[config.mk]
export PLATFORM = asap7
export DESIGN_NAME = uart_rx_param
export DESIGN_NICKNAME = d
export VERILOG_FILES = /design/src/rtl/uart_pkg.sv /design/src/rtl/uart_rx_fifo.sv /design/src/rtl/uart_rx_param.sv
export SDC_FILE = /design/constraint.sdc
export NUM_CORES = 1
export LEC_CHECK = 0
export ABC_AREA = 1
export BUFFER_PORTS_ARGS = -buffer_cell BUFx2_ASAP7_75t_R
export CAP_MARGIN = 30
export CORE_AREA = 3 3 15.5 15.7
export CORNER = BC
export DETAILED_ROUTE_END_ITERATION = 10
export DIE_AREA = 0 0 18.5 18.7
export PLACE_DENSITY = 0.5
export SETUP_SLACK_MARGIN = 5.0
export SLEW_MARGIN = 20
export SYNTH_ARGS = -nofsm -noshare
export SYNTH_HDL_FRONTEND = slang
export SYNTH_SLANG_ARGS = --single-unit
[constraint.sdc]
# times in ps, capacitances in fF
create_clock -name clk -period 303 [get_ports clk]
set_input_delay 45.45 -clock clk [delete_from_list [all_inputs] [get_ports clk]]
set_output_delay 45.45 -clock clk [all_outputs]
set_load 3 [all_outputs]
[src/rtl/uart_pkg.sv]
// Shared definitions for the UART receiver: FSM state codes, parity mode codes
// and the FIFO entry width helper.
package uart_pkg;

  typedef enum logic [2:0] {
    ST_IDLE   = 3'd0,
    ST_START  = 3'd1,
    ST_DATA   = 3'd2,
    ST_PARITY = 3'd3,
    ST_STOP   = 3'd4
  } rx_state_e;

  localparam int PARITY_NONE = 0;
  localparam int PARITY_ODD  = 1;
  localparam int PARITY_EVEN = 2;

  // FIFO entry layout: {parity_err, frame_err, data}
  function automatic int fifo_entry_width(input int data_bits);
    return data_bits + 2;
  endfunction

endpackage

[src/rtl/uart_rx_fifo.sv]
// Synchronous show-ahead FIFO: the head entry is visible on rdata_o whenever
// the FIFO is non-empty; a push into a full FIFO is accepted only alongside a pop.
module uart_rx_fifo #(
  parameter int WIDTH = 10,
  parameter int DEPTH = 4
) (
  input  logic                   clk,
  input  logic                   rst_n,
  input  logic                   push_i,
  input  logic                   pop_i,
  input  logic [WIDTH-1:0]       wdata_i,
  output logic [WIDTH-1:0]       rdata_o,
  output logic                   full_o,
  output logic                   empty_o,
  output logic [$clog2(DEPTH):0] count_o
);

  localparam int AW = $clog2(DEPTH);

  logic [WIDTH-1:0] mem_q [DEPTH];
  logic [AW-1:0]    wr_ptr_q;
  logic [AW-1:0]    rd_ptr_q;
  logic [AW:0]      count_q;
  logic             do_push;
  logic             do_pop;

  assign empty_o = (count_q == '0);
  assign full_o  = (count_q == (AW+1)'(DEPTH));
  assign do_pop  = pop_i && !empty_o;
  assign do_push = push_i && (!full_o || do_pop);
  assign count_o = count_q;
  // Gate the head so the data output reads zero while empty.
  assign rdata_o = empty_o ? '0 : mem_q[rd_ptr_q];

  always_ff @(posedge clk) begin
    if (do_push) mem_q[wr_ptr_q] <= wdata_i;
  end

  always_ff @(posedge clk or negedge rst_n) begin
    if (!rst_n) begin
      wr_ptr_q <= '0;
      rd_ptr_q <= '0;
      count_q  <= '0;
    end else begin
      if (do_push) wr_ptr_q <= wr_ptr_q + 1'b1;
      if (do_pop)  rd_ptr_q <= rd_ptr_q + 1'b1;
      case ({do_push, do_pop})
        2'b10:   count_q <= count_q + 1'b1;
        2'b01:   count_q <= count_q - 1'b1;
        default: count_q <= count_q;
      endcase
    end
  end

endmodule

[src/rtl/uart_rx_param.sv]
// Parametrised UART receiver with 3-sample majority voting and a show-ahead FIFO.
// Parity checking is built only when UART_RX_PARITY_EN is defined.
module uart_rx_param
  import uart_pkg::*;
#(
  parameter int DATA_BITS   = 8,
  parameter int OSR         = 16,
  parameter int STOP_BITS   = 1,
  parameter int PARITY_MODE = 0,
  parameter int FIFO_DEPTH  = 4
) (
  input  logic                        clk,
  input  logic                        rst_n,
  input  logic                        rx_tick,
  input  logic                        uart_rx_in,
  output logic [DATA_BITS-1:0]        rx_data_out,
  output logic                        rx_data_valid,
  input  logic                        rx_data_ready,
  output logic                        frame_err,
  output logic                        parity_err,
  output logic                        overrun_err,
  output logic [$clog2(FIFO_DEPTH):0] fifo_count
);

  localparam int EW  = fifo_entry_width(DATA_BITS);
  localparam int TW  = $clog2(OSR);
  localparam int M   = OSR / 2;
  localparam int BCW = 4;
`ifdef UART_RX_PARITY_EN
  localparam int PMODE = PARITY_MODE;
`else
  localparam int PMODE = PARITY_MODE - PARITY_MODE;
`endif
  localparam bit PAR_EN = (PMODE != PARITY_NONE);

  rx_state_e            state_q, state_d;
  logic                 sync1_q, line_q;
  logic [TW-1:0]        tick_cnt_q, tick_cnt_d;
  logic [BCW-1:0]       bit_cnt_q, bit_cnt_d;
  logic [DATA_BITS-1:0] shift_q, shift_d;
  logic [1:0]           vote_q, vote_d;
  logic                 frm_q, frm_d;
  logic                 armed_q, armed_d;
  logic                 overrun_q;
  logic                 push, pop, fifo_full, fifo_empty;
  logic                 par_bit;
  logic                 bit_end, vote_now, voted;
  logic [EW-1:0]        push_word, head_word;

  assign bit_end  = rx_tick && (tick_cnt_q == TW'(OSR - 1));
  assign vote_now = rx_tick && (tick_cnt_q == TW'(M + 1));
  assign voted    = (vote_q[0] & vote_q[1]) | (vote_q[0] & line_q) | (vote_q[1] & line_q);

`ifdef UART_RX_PARITY_EN
  logic par_q, par_d;
  logic exp_par;
  assign exp_par = (^shift_q) ^ (PMODE == PARITY_ODD);
  assign par_bit = par_d;
`else
  assign par_bit = 1'b0;
`endif

  always_comb begin
    state_d    = state_q;
    tick_cnt_d = tick_cnt_q;
    bit_cnt_d  = bit_cnt_q;
    shift_d    = shift_q;
    vote_d     = vote_q;
    frm_d      = frm_q;
    armed_d    = armed_q | line_q;
    push       = 1'b0;
`ifdef UART_RX_PARITY_EN
    par_d      = par_q;
`endif
    if (state_q != ST_IDLE && rx_tick) begin
      tick_cnt_d = bit_end ? '0 : tick_cnt_q + 1'b1;
      if (tick_cnt_q == TW'(M - 1)) vote_d[0] = line_q;
      if (tick_cnt_q == TW'(M))     vote_d[1] = line_q;
    end
    case (state_q)
      ST_IDLE: begin
        tick_cnt_d = '0;
        bit_cnt_d  = '0;
        frm_d      = 1'b0;
`ifdef UART_RX_PARITY_EN
        par_d      = 1'b0;
`endif
        if (!line_q && armed_q) state_d = ST_START;
      end
      ST_START: begin
        if (vote_now && voted) state_d = ST_IDLE;
        else if (bit_end)      state_d = ST_DATA;
      end
      ST_DATA: begin
        if (vote_now) shift_d = {voted, shift_q[DATA_BITS-1:1]};
        if (bit_end) begin
          if (bit_cnt_q == BCW'(DATA_BITS - 1)) begin
            bit_cnt_d = '0;
            state_d   = PAR_EN ? ST_PARITY : ST_STOP;
          end else begin
            bit_cnt_d = bit_cnt_q + 1'b1;
          end
        end
      end
`ifdef UART_RX_PARITY_EN
      ST_PARITY: begin
        if (vote_now && (voted != exp_par)) par_d = 1'b1;
        if (bit_end) state_d = ST_STOP;
      end
`endif
      ST_STOP: begin
        if (vote_now) begin
          if (!voted) frm_d = 1'b1;
          // Leave at mid-bit so the next start edge is caught promptly; a low
          // stop bit (break) must see the line return high before re-arming.
          if (bit_cnt_q == BCW'(STOP_BITS - 1)) begin
            push    = 1'b1;
            state_d = ST_IDLE;
            if (!voted) armed_d = 1'b0;
          end
        end
        if (bit_end) bit_cnt_d = bit_cnt_q + 1'b1;
      end
      default: state_d = ST_IDLE;
    endcase
  end

  always_ff @(posedge clk or negedge rst_n) begin
    if (!rst_n) begin
      sync1_q    <= 1'b1;
      line_q     <= 1'b1;
      state_q    <= ST_IDLE;
      tick_cnt_q <= '0;
      bit_cnt_q  <= '0;
      shift_q    <= '0;
      vote_q     <= '0;
      frm_q      <= 1'b0;
      armed_q    <= 1'b1;
      overrun_q  <= 1'b0;
    end else begin
      sync1_q    <= uart_rx_in;
      line_q     <= sync1_q;
      state_q    <= state_d;
      tick_cnt_q <= tick_cnt_d;
      bit_cnt_q  <= bit_cnt_d;
      shift_q    <= shift_d;
      vote_q     <= vote_d;
      frm_q      <= frm_d;
      armed_q    <= armed_d;
      overrun_q  <= push && fifo_full && !pop;
    end
  end

`ifdef UART_RX_PARITY_EN
  always_ff @(posedge clk or negedge rst_n) begin
    if (!rst_n) par_q <= 1'b0;
    else        par_q <= par_d;
  end
`endif

  assign push_word = {par_bit, frm_d, shift_q};
  assign pop       = rx_data_valid && rx_data_ready;

  uart_rx_fifo #(
    .WIDTH (EW),
    .DEPTH (FIFO_DEPTH)
  ) u_fifo (
    .clk     (clk),
    .rst_n   (rst_n),
    .push_i  (push),
    .pop_i   (pop),
    .wdata_i (push_word),
    .rdata_o (head_word),
    .full_o  (fifo_full),
    .empty_o (fifo_empty),
    .count_o (fifo_count)
  );

  assign rx_data_valid = !fifo_empty;
  assign rx_data_out   = head_word[DATA_BITS-1:0];
  assign frame_err     = head_word[DATA_BITS];
  assign parity_err    = head_word[DATA_BITS+1];
  assign overrun_err   = overrun_q;

endmodule

==> flow_metrics.py, run 1 <==
metrics = {
    "critical_path": {
        "required_ps": 258,
        "cp-end-kind": "primary output",
        "crit_type": "register to primary output",
        "start_kind": "register",
        "cp.arrival_ps": 229,
        "worstPathMaxFanout": 11,
    },
    "clocking": {
        "clk_pin_slew_ps": 17,
        "cts_buffers": 9,
        "ctsHtreeMaxLevel": 3,
        "cts.sinks": 69,
        "cts_setup_buffers": 0,
        "root_buffer": "BUFx4",
        "clockBufferDepth": 2,
        "clk_latency_ps": 47,
        "cts_tree": "done",
    },
    "grt": {
        "grt_pass1_vias": 3003,
        "grt.total_usage_pct": 3.486,
        "grt_max_degree": 34,
        "overflow": 0,
        "grt_first_pass_wirelength_mm": 1.533,
    },
    "die": {
        "die_height_um": 18.70,
        "initial_core_util_pct": 32.56,
        "ios": 20,
        "die_area_um2": 346.0,
        "rows": 46,
        "fp.coreArea_um2": 154.9,
        "die_w_um": 18.50,
    },
    "synth": {
        "syn-cell-area_um2": 50.45,
        "synth-seq-cells": 69,
        "seq_area_frac_synth_pct": 45.61,
        "syn_avg_cell_area_um2": 0.1429,
        "synth_cells": 353,
        "ys_types": 32,
        "yosys_warnings": 1,
    },
    "route": {
        "ant_nets": 0,
        "topRoutingLayerUsed": "M5",
        "wire_per_inst_um": 1.951,
        "wl_m2_um": 405,
        "drt_wl_total_um": 962,
        "num_vias": 3199,
        "dr_wl_m4_um": 67,
        "drtIter0Drc": 87,
        "via_per_inst": 6.489,
        "first_pass_iters": 2,
        "drc_errors": 0,
        "wl_m3_um": 474,
    },
    "placed_design": {
        "routabilityCongestion": 0.5146,
        "dp_cells": 476,
        "dp_hpwl_um": 686.3,
        "port_buffers": 18,
        "place_area_um2": 54.31,
    },
    "sta": {
        "maxSlewHeadroom_pct": 65.04,
        "hold_ws_ps": 7.572,
        "fin_setup_tns_ps": 0,
        "tightest_slew_ps": 111.9,
        "slew_viol_final": 0,
        "rsz0062_at_grt": "false",
        "fmax_mhz": 3638,
        "hold_viol_final": 0,
        "setup_viol": 0,
        "skew_ps": 2.591,
        "fin_crit_sh_pct": 90.73,
        "layout_min_cycle_time_ps": 274.9,
    },
    "finish": {
        "num_antenna_cells": 0,
        "post-route-cell-area_um2": 55.99,
        "drive_gt1_share_pct": 17.46,
        "syn_to_final_growth_pct": 10.98,
        "instances_no_fill": 493,
        "final_common_cell": "AO21x1",
        "finalNetCount": 401,
        "final_cell_mix": "AO21x1, OAI21x1, DFFHQNx1",
    },
    "hold_path": {
        "hold_path.class": "primary input to register",
    },
    "run_status": {
        "status": "finished, final reports clean",
    },
    "power": {
        "ir_worst_vdd_mv": 3.917,
        "p_leak_nw": 29.42,
        "p_total_mw": 1.360,
        "p_per_area_nw_per_um2": 24290,
    },
    "run": {
        "max_cap_viol_count": 0,
    },
}
==> worst paths after layout <==
check | end | cells after the start | startpoint | slack [ps]
min in group asynchronous | frm_q | 1 | rst_n | 16
max | rx_data_out[0] | 5 | u_fifo.rd_ptr_q[0] | 28
max reg2reg | u_fifo.mem_q[3][8] | 7 | tick_cnt_q[1] | 40
min | sync1_q | 2 | uart_rx_in | 8
min reg2reg | line_q | 1 | sync1_q | 31
max in group asynchronous | armed_q | 1 | rst_n | 238
==> power breakdown <==
part / leakage (nW) / internal, mW / switching [mW]
registers: 8.22 / 0.408 / 0.109
clock network: 1.19 / 0.108 / 0.126
logic: 20.0 / 0.262 / 0.347
==> cells by family (layout without fill, tap and decap cells) <==
kind of cell	count (synthesis)	in the layout	share of synthesized area, %
compound gates	160	160	32.08
flops	69	69	45.61
simple gates	64	64	13.58
buf+inv	50	66	6.069
xor+xnor	7	7	2.225
other cells	2	34	0.1734
fa+ha+maj	1	1	0.2601
==> worst max-delay path, stage by stage (launching register included) <==
cell         delay [ps]
DFFASRHQNx1          67
INVx1                43
AO21x1               24
AO21x1               19
AOI21x1               8
BUFx2                18
==> synthesized netlist by cell type <==
master,number,share of area (%)
BUFx2,17,2.5
XOR2x2,7,2.2
AND5x1,1,0.23
AOI22x1,2,0.58
NOR2x1,18,3.1
BUFx3,3,0.52
NOR3x1,2,0.64
AND2x2,7,1.2
BUFx6f,2,0.58
DFFHQNx1,36,21
NOR2x2,2,0.58
NAND2x1,12,2.1
OR2x2,1,0.17
INVx1,25,2.2
NAND3x2,2,1.2
OR3x1,1,0.17
AOI21x1,15,3.5
AND3x1,7,1.2
DFFASRHQNx1,33,25
TIELOx1,1,0.087
INVx2,3,0.35
OR4x1,2,0.40
AO21x1,91,16
OA22x2,1,0.29
AND4x1,1,0.20
MAJx2,1,0.26
AO31x2,1,0.46
NAND2x2,5,1.4
OAI21x1,48,11
TIEHIx1,1,0.087
OA21x2,2,0.40
NAND3x1,3,0.95
==> per-stage QoR <==
step / util [%] / setup slack, ps
CTS: 36.14 / 22.60
global route: 36.14 / 12.86
floorplan: - / 99.20
detailed placement: 35.06 / 47.02
finish: 36.14 / 28.09
global placement: 35.06 / 49.52
==> cell type report <==
class	instances	area [µm²]
Sequential cell	69	23.01
Clock inverter	3	0.2479
Tap cell	92	2.683
Timing Repair Buffer	22	1.648
Inverter	28	1.268
Clock buffer	13	1.356
Multi-Input combinational cell	232	24.29
Tie cell	34	1.487
Fill cell	722	98.94
==> registers in the layout, summed over array words and instances, names as in the netlist <==
| name | count |
|---|---|
| u_fifo.mem_q | 36 |
| shift_q | 8 |
| bit_cnt_q | 4 |
| tick_cnt_q | 4 |
| state_q | 3 |
| u_fifo.count_o | 3 |
| u_fifo.rd_ptr_q | 2 |
| u_fifo.wr_ptr_q | 2 |
| vote_q | 2 |
| armed_q | 1 |
| frm_q | 1 |
| line_q | 1 |
| overrun_err | 1 |
| sync1_q | 1 |
==> per-layer routing <==
layer / global-route usage (%) / vias to the layer above
M4: 1.584 / 20
M5: 0.7355 / 0
M2: 7.653 / 1826
M3: 6.909 / 104
M1: - / 1249
M7: 0 / -
M6: 0 / 0
==> what timing repair did <==
item / in CTS / in global routing
hold buffers: 1 / 0
endpoints found under the hold margin: 1 / 0
endpoints found under the setup margin: 0 / 0
gates resized for setup: 0 / 0
No activity file was read; power rests on OpenSTA's default activity.
==> run 2, diff against run 1 <==
CORE_AREA = 3 3 16.1 16.3   (was 3 3 15.5 15.7)
DIE_AREA = 0 0 19.1 19.3   (was 0 0 18.5 18.7)
PLACE_DENSITY = 0.47   (was 0.5)
==> flow_metrics.py, run 2 (synthesis results as in run 1) <==
metrics = {
    "run_status": {
        "status": "finished, final reports clean",
    },
    "die": {
        "initial_core_util_pct": 29.79,
        "rows": 48,
        "die_w_um": 19.10,
        "ios": 20,
        "die_height_um": 19.30,
        "die_area_um2": 368.6,
        "fp.coreArea_um2": 169.4,
    },
    "finish": {
        "final_common_cell": "AO21x1",
        "final_cell_mix": "AO21x1, OAI21x1, DFFHQNx1",
        "fillers": 813,
        "syn_to_final_growth_pct": 12.02,
        "largest_reg_flops": 36,
        "drive_gt1_share_pct": 17.66,
        "num_antenna_cells": 0,
        "top_regs": "u_fifo.mem_q x36, shift_q x8",
        "top_register": "u_fifo.mem_q",
        "finalNetCount": 402,
    },
    "hold_path": {
        "hold_path.class": "primary input to register",
    },
    "clocking": {
        "clk_pin_slew_ps": 17,
        "root_buffer": "BUFx4",
        "clk_latency_ps": 47,
        "clockBufferDepth": 2,
        "ctsHtreeMaxLevel": 3,
        "cts_setup_buffers": 0,
        "cts_tree": "done",
        "cts.sinks": 69,
        "cts_buffers": 9,
        "post_cts_resized": 0,
    },
    "grt": {
        "grt_pass1_vias": 3048,
        "overflow": 0,
        "grt.total_usage_pct": 3.326,
        "grt_max_degree": 34,
        "grt_first_pass_wirelength_mm": 1.560,
    },
    "critical_path": {
        "worstPathMaxFanout": 11,
        "cp.arrival_ps": 232,
        "cp-end-kind": "primary output",
        "critical-path-slowest-cell": "DFFASRHQNx1",
        "required_ps": 258,
        "crit_type": "register to primary output",
        "cp_cell_sequence": "INVx1 > AO21x1 > AO21x1 > AOI21x1 > BUFx2",
        "start_kind": "register",
        "slowest_delay_ps": 67,
        "worst_path_most_repeated_cell": "AO21x1",
    },
    "sta": {
        "maxSlewHeadroom_pct": 64.09,
        "fin_setup_tns_ps": 0,
        "setup_viol": 0,
        "tightest_slew_ps": 114.9,
        "finalWorstSetupSlack_ps": 25.94,
        "layout_min_cycle_time_ps": 277.1,
        "rsz0062_at_grt": "false",
        "fin_crit_sh_pct": 91.44,
        "hold_viol_final": 0,
        "fmax_mhz": 3609,
        "slew_viol_final": 0,
        "skew_ps": 3.168,
    },
    "route": {
        "via_per_inst": 6.337,
        "num_vias": 3156,
        "drt_wl_total_um": 961,
        "drc_errors": 0,
        "wire_per_inst_um": 1.930,
        "first_pass_iters": 3,
        "drtIter0Drc": 68,
        "ant_nets": 0,
    },
    "power": {
        "p_leak_nw": 29.87,
        "p_per_area_nw_per_um2": 24740,
        "p_sw_share_pct": 41.64,
        "seqPwrFrac_pct": 37.1,
        "ir_worst_vdd_mv": 4.165,
        "switching_power_mw": 0.5821,
        "power_frac_comb_pct": 43.4,
        "intPower_mw": 0.8158,
        "pwr-share-clk_pct": 19.5,
    },
    "placed_design": {
        "preCtsSetupSlack_ps": 56.65,
        "routabilityCongestion": 0.5075,
        "port_buffers": 18,
        "dp_hpwl_um": 706,
    },
    "run": {
        "max_cap_viol_count": 0,
    },
}
[run 2: cell types whose count changed in the layout (fill, tap and decap cells not counted), sizes merged]
cell | previous run | this run
INV | 31 | 30
BUF | 35 | 37
[run 2: power groups by stage]
stage / clock [mW] / combinational (mW) / sequential, mW
floorplan: 0 / 0.595 / 0.459
global placement: 0 / 0.617 / 0.530
detailed placement: 0 / 0.618 / 0.530
CTS: 0.278 / 0.620 / 0.519
global route: 0.287 / 0.647 / 0.526
finish: 0.272 / 0.607 / 0.518
[run 2: final cells by class]
class	count	area (µm²)	share of cell area, %
tie cells	34	1.487	2.632
repair buffers	23	1.735	3.070
multi-input cells	232	24.29	42.98
flip-flops and latches	69	23.01	40.71
clock inverters	2	0.1458	0.2580
clock buffers	14	1.779	3.148
well taps	96	2.799	4.954
inverters	28	1.268	2.245
[run 2: path summary, 6_finish.rpt]
path | startpoint | to | slack, ps | cells after the start
max | u_fifo.rd_ptr_q[0] | rx_data_out[1] | 26 | 5
min reg2reg | sync1_q | line_q | 31 | 1
max reg2reg | tick_cnt_q[1] | u_fifo.mem_q[3][7] | 51 | 7
min in group asynchronous | rst_n | tick_cnt_q[2] | 15 | 1
min | uart_rx_in | sync1_q | 8 | 2
max in group asynchronous | rst_n | armed_q | 239 | 1
[run 2: metal layers]
metal	part of all wire [%]	wire (µm)	global-route usage, %
M3	50	478	6.640
M2	43	416	7.208
M6	0	0	0
M7	0	0	0
M5	1.6	15	0.7534
M4	5.2	50	1.509
[run 2: through the flow]
stage | power (mW) | instance area (µm²) | cells | utilization, % | hold slack [ps]
finish | 1.398 | 56.51 | 498 | 33.37 | 7.607
global route | 1.460 | 56.51 | 498 | 33.37 | 4.203
CTS | 1.417 | 56.51 | 498 | 33.37 | 5.027
detailed placement | 1.148 | 54.51 | 481 | 32.19 | 31.33
global placement | 1.147 | 54.51 | 481 | 32.19 | 30.86
floorplan | 1.054 | 51.85 | 385 | - | 19.66
[run 2: critical path, delay by kind of cell (launching register included)]
family / cells / cell delay (ps)
DFF: 1 / 67
buffers and inverters: 2 / 60
AOI/OAI and AO/OA: 3 / 53
[run 2: what timing repair did]
item	in CTS	in global routing
hold endpoints to repair	1	0
endpoints found under the setup margin	0	0
hold buffers	1	0
==> run 3, diff against run 2 <==
CORE_AREA = 3 3 14.7 17.8   (was 3 3 16.1 16.3)
CTS_BUF_LIST = BUFx8_ASAP7_75t_R BUFx16f_ASAP7_75t_R   (was not set)
DIE_AREA = 0 0 17.7 20.8   (was 0 0 19.1 19.3)
==> flow_metrics.py, run 3 (synthesis results as in run 1) <==
metrics = {
    "run_status": {
        "status": "finished, final reports clean",
    },
    "power": {
        "p_per_area_nw_per_um2": 26370,
        "ir_worst_vdd_mv": 3.941,
        "p_leak_nw": 31.05,
    },
    "clocking": {
        "root_buffer": "BUFx8",
        "post_cts_resized": 0,
        "cts_setup_buffers": 0,
        "cts.sinks": 69,
        "cts_buffers": 9,
        "clk_latency_ps": 41,
        "clockBufferDepth": 2,
        "cts_tree": "done",
        "clk_pin_slew_ps": 12,
        "ctsHoldBuffers": 0,
        "ctsHtreeMaxLevel": 3,
    },
    "route": {
        "drt_wl_total_um": 970,
        "ant_nets": 0,
        "num_vias": 3130,
        "drc_errors": 0,
        "drtIter0Drc": 90,
        "first_pass_iters": 4,
        "wire_per_inst_um": 1.917,
        "via_per_inst": 6.186,
    },
    "hold_path": {
        "hold_path.class": "primary input to register",
        "hold_path_depth": 1,
    },
    "finish": {
        "num_antenna_cells": 0,
        "largest_reg_flops": 36,
        "top_regs": "u_fifo.mem_q x36, shift_q x8",
        "instances_no_fill": 506,
        "final_common_cell": "AO21x1",
        "fillers": 782,
        "finalNetCount": 400,
        "drive_gt1_share_pct": 17.25,
        "syn_to_final_growth_pct": 14.62,
        "final_cell_mix": "AO21x1, OAI21x1, DFFHQNx1",
        "top_register": "u_fifo.mem_q",
    },
    "critical_path": {
        "reg2reg_depth": 7,
        "worstPathMaxFanout": 11,
        "timing.rr.end": "u_fifo.mem_q[1][3]",
        "worst-path-stages": 5,
        "crit_family": "flip-flops",
        "r2r_slack_ps": 59,
        "critical-path-slowest-cell": "DFFASRHQNx1",
        "cp-end-kind": "primary output",
        "cp_num_buf_inv": 2,
        "timing.rr.start": "tick_cnt_q[1]",
        "required_ps": 258,
        "worst_path_most_repeated_cell": "AO21x1",
        "crit_path_end": "rx_data_out[1]",
        "critPathLaunch": "u_fifo.rd_ptr_q[0]",
        "start_kind": "register",
        "cp_cell_sequence": "INVx1 > AO21x1 > AO21x1 > AOI21x1 > BUFx2",
        "cp.arrival_ps": 220,
        "slowest_delay_ps": 64,
        "crit_type": "register to primary output",
    },
    "grt": {
        "overflow": 0,
        "grt_max_degree": 34,
        "grt_first_pass_wirelength_mm": 1.569,
        "m2_usage_pct": 7.145,
        "use_m4_pct": 0.9837,
        "busiest_layer": "M2",
        "grt_pass1_vias": 2997,
        "grt.total_usage_pct": 3.311,
        "grt_use_m3_pct": 6.658,
    },
    "die": {
        "fp.coreArea_um2": 166.9,
        "die_area_um2": 368.2,
        "initial_core_util_pct": 30.22,
        "rows": 53,
        "die_w_um": 17.70,
        "die_height_um": 20.80,
        "ios": 20,
    },
    "sta": {
        "slew_viol_final": 0,
        "fmax_mhz": 3766,
        "fin_setup_tns_ps": 0,
        "skew_ps": 2.612,
        "maxSlewHeadroom_pct": 62.98,
        "fin_crit_sh_pct": 87.64,
        "hold_ws_ps": 2.726,
        "tightest_slew_ps": 118.5,
        "rsz0062_at_grt": "false",
        "setup_viol": 0,
        "layout_min_cycle_time_ps": 265.6,
        "hold_viol_final": 0,
    },
    "placed_design": {
        "port_buffers": 18,
        "dp_hpwl_um": 710.4,
        "dp_cells": 490,
        "routabilityCongestion": 0.4870,
    },
    "run": {
        "max_cap_viol_count": 0,
    },
}
[run 3: worst min-delay path by stage]
| stage | startpoint | to | slack (ps) |
|---|---|---|---|
| floorplan | rst_n | armed_q | 20 |
| global placement | sync1_q | line_q | 31 |
| detailed placement | sync1_q | line_q | 31 |
| CTS | uart_rx_in | sync1_q | 1 |
| global route | uart_rx_in | sync1_q | 0.7 |
| finish | uart_rx_in | sync1_q | 3 |
[run 3: metrics by stage]
stage	area (µm²)	worst slack [ps]	util [%]	power (mW)
5_1_grt	57.82	24.89	34.64	1.586
3_5_place_dp	54.78	60.67	32.82	1.149
6_report	57.82	37.44	34.64	1.525
3_3_place_gp	54.78	64.84	32.82	1.148
2_1_floorplan	51.85	99.20	-	1.054
4_1_cts	57.82	30.98	34.64	1.544
[run 3: layer usage]
metal | part of all wire, % | vias to the layer above | wire [µm]
M1 | - | 1247 | -
M2 | 41 | 1772 | 394
M3 | 52 | 88 | 505
M4 | 4.7 | 23 | 46
M5 | 2.4 | 0 | 23
M6 | 0 | 0 | 0
M7 | 0 | - | 0
[run 3: area by class of cell]
class	instances	area, µm²	share of cell area [%]
Clock inverter	2	0.1604	0.2774
Sequential cell	69	23.01	39.79
Inverter	28	1.268	2.194
Tap cell	106	3.091	5.345
Multi-Input combinational cell	232	24.29	42.01
Clock buffer	14	2.887	4.992
Timing Repair Buffer	21	1.633	2.824
Tie cell	34	1.487	2.572
[run 3: report_power, final]
group | total (mW) | leakage, nW | internal (mW) | switching, mW
clock | 0.398 | 2.77 | 0.256 | 0.142
combinational | 0.607 | 20.1 | 0.262 | 0.345
sequential | 0.520 | 8.22 | 0.410 | 0.110
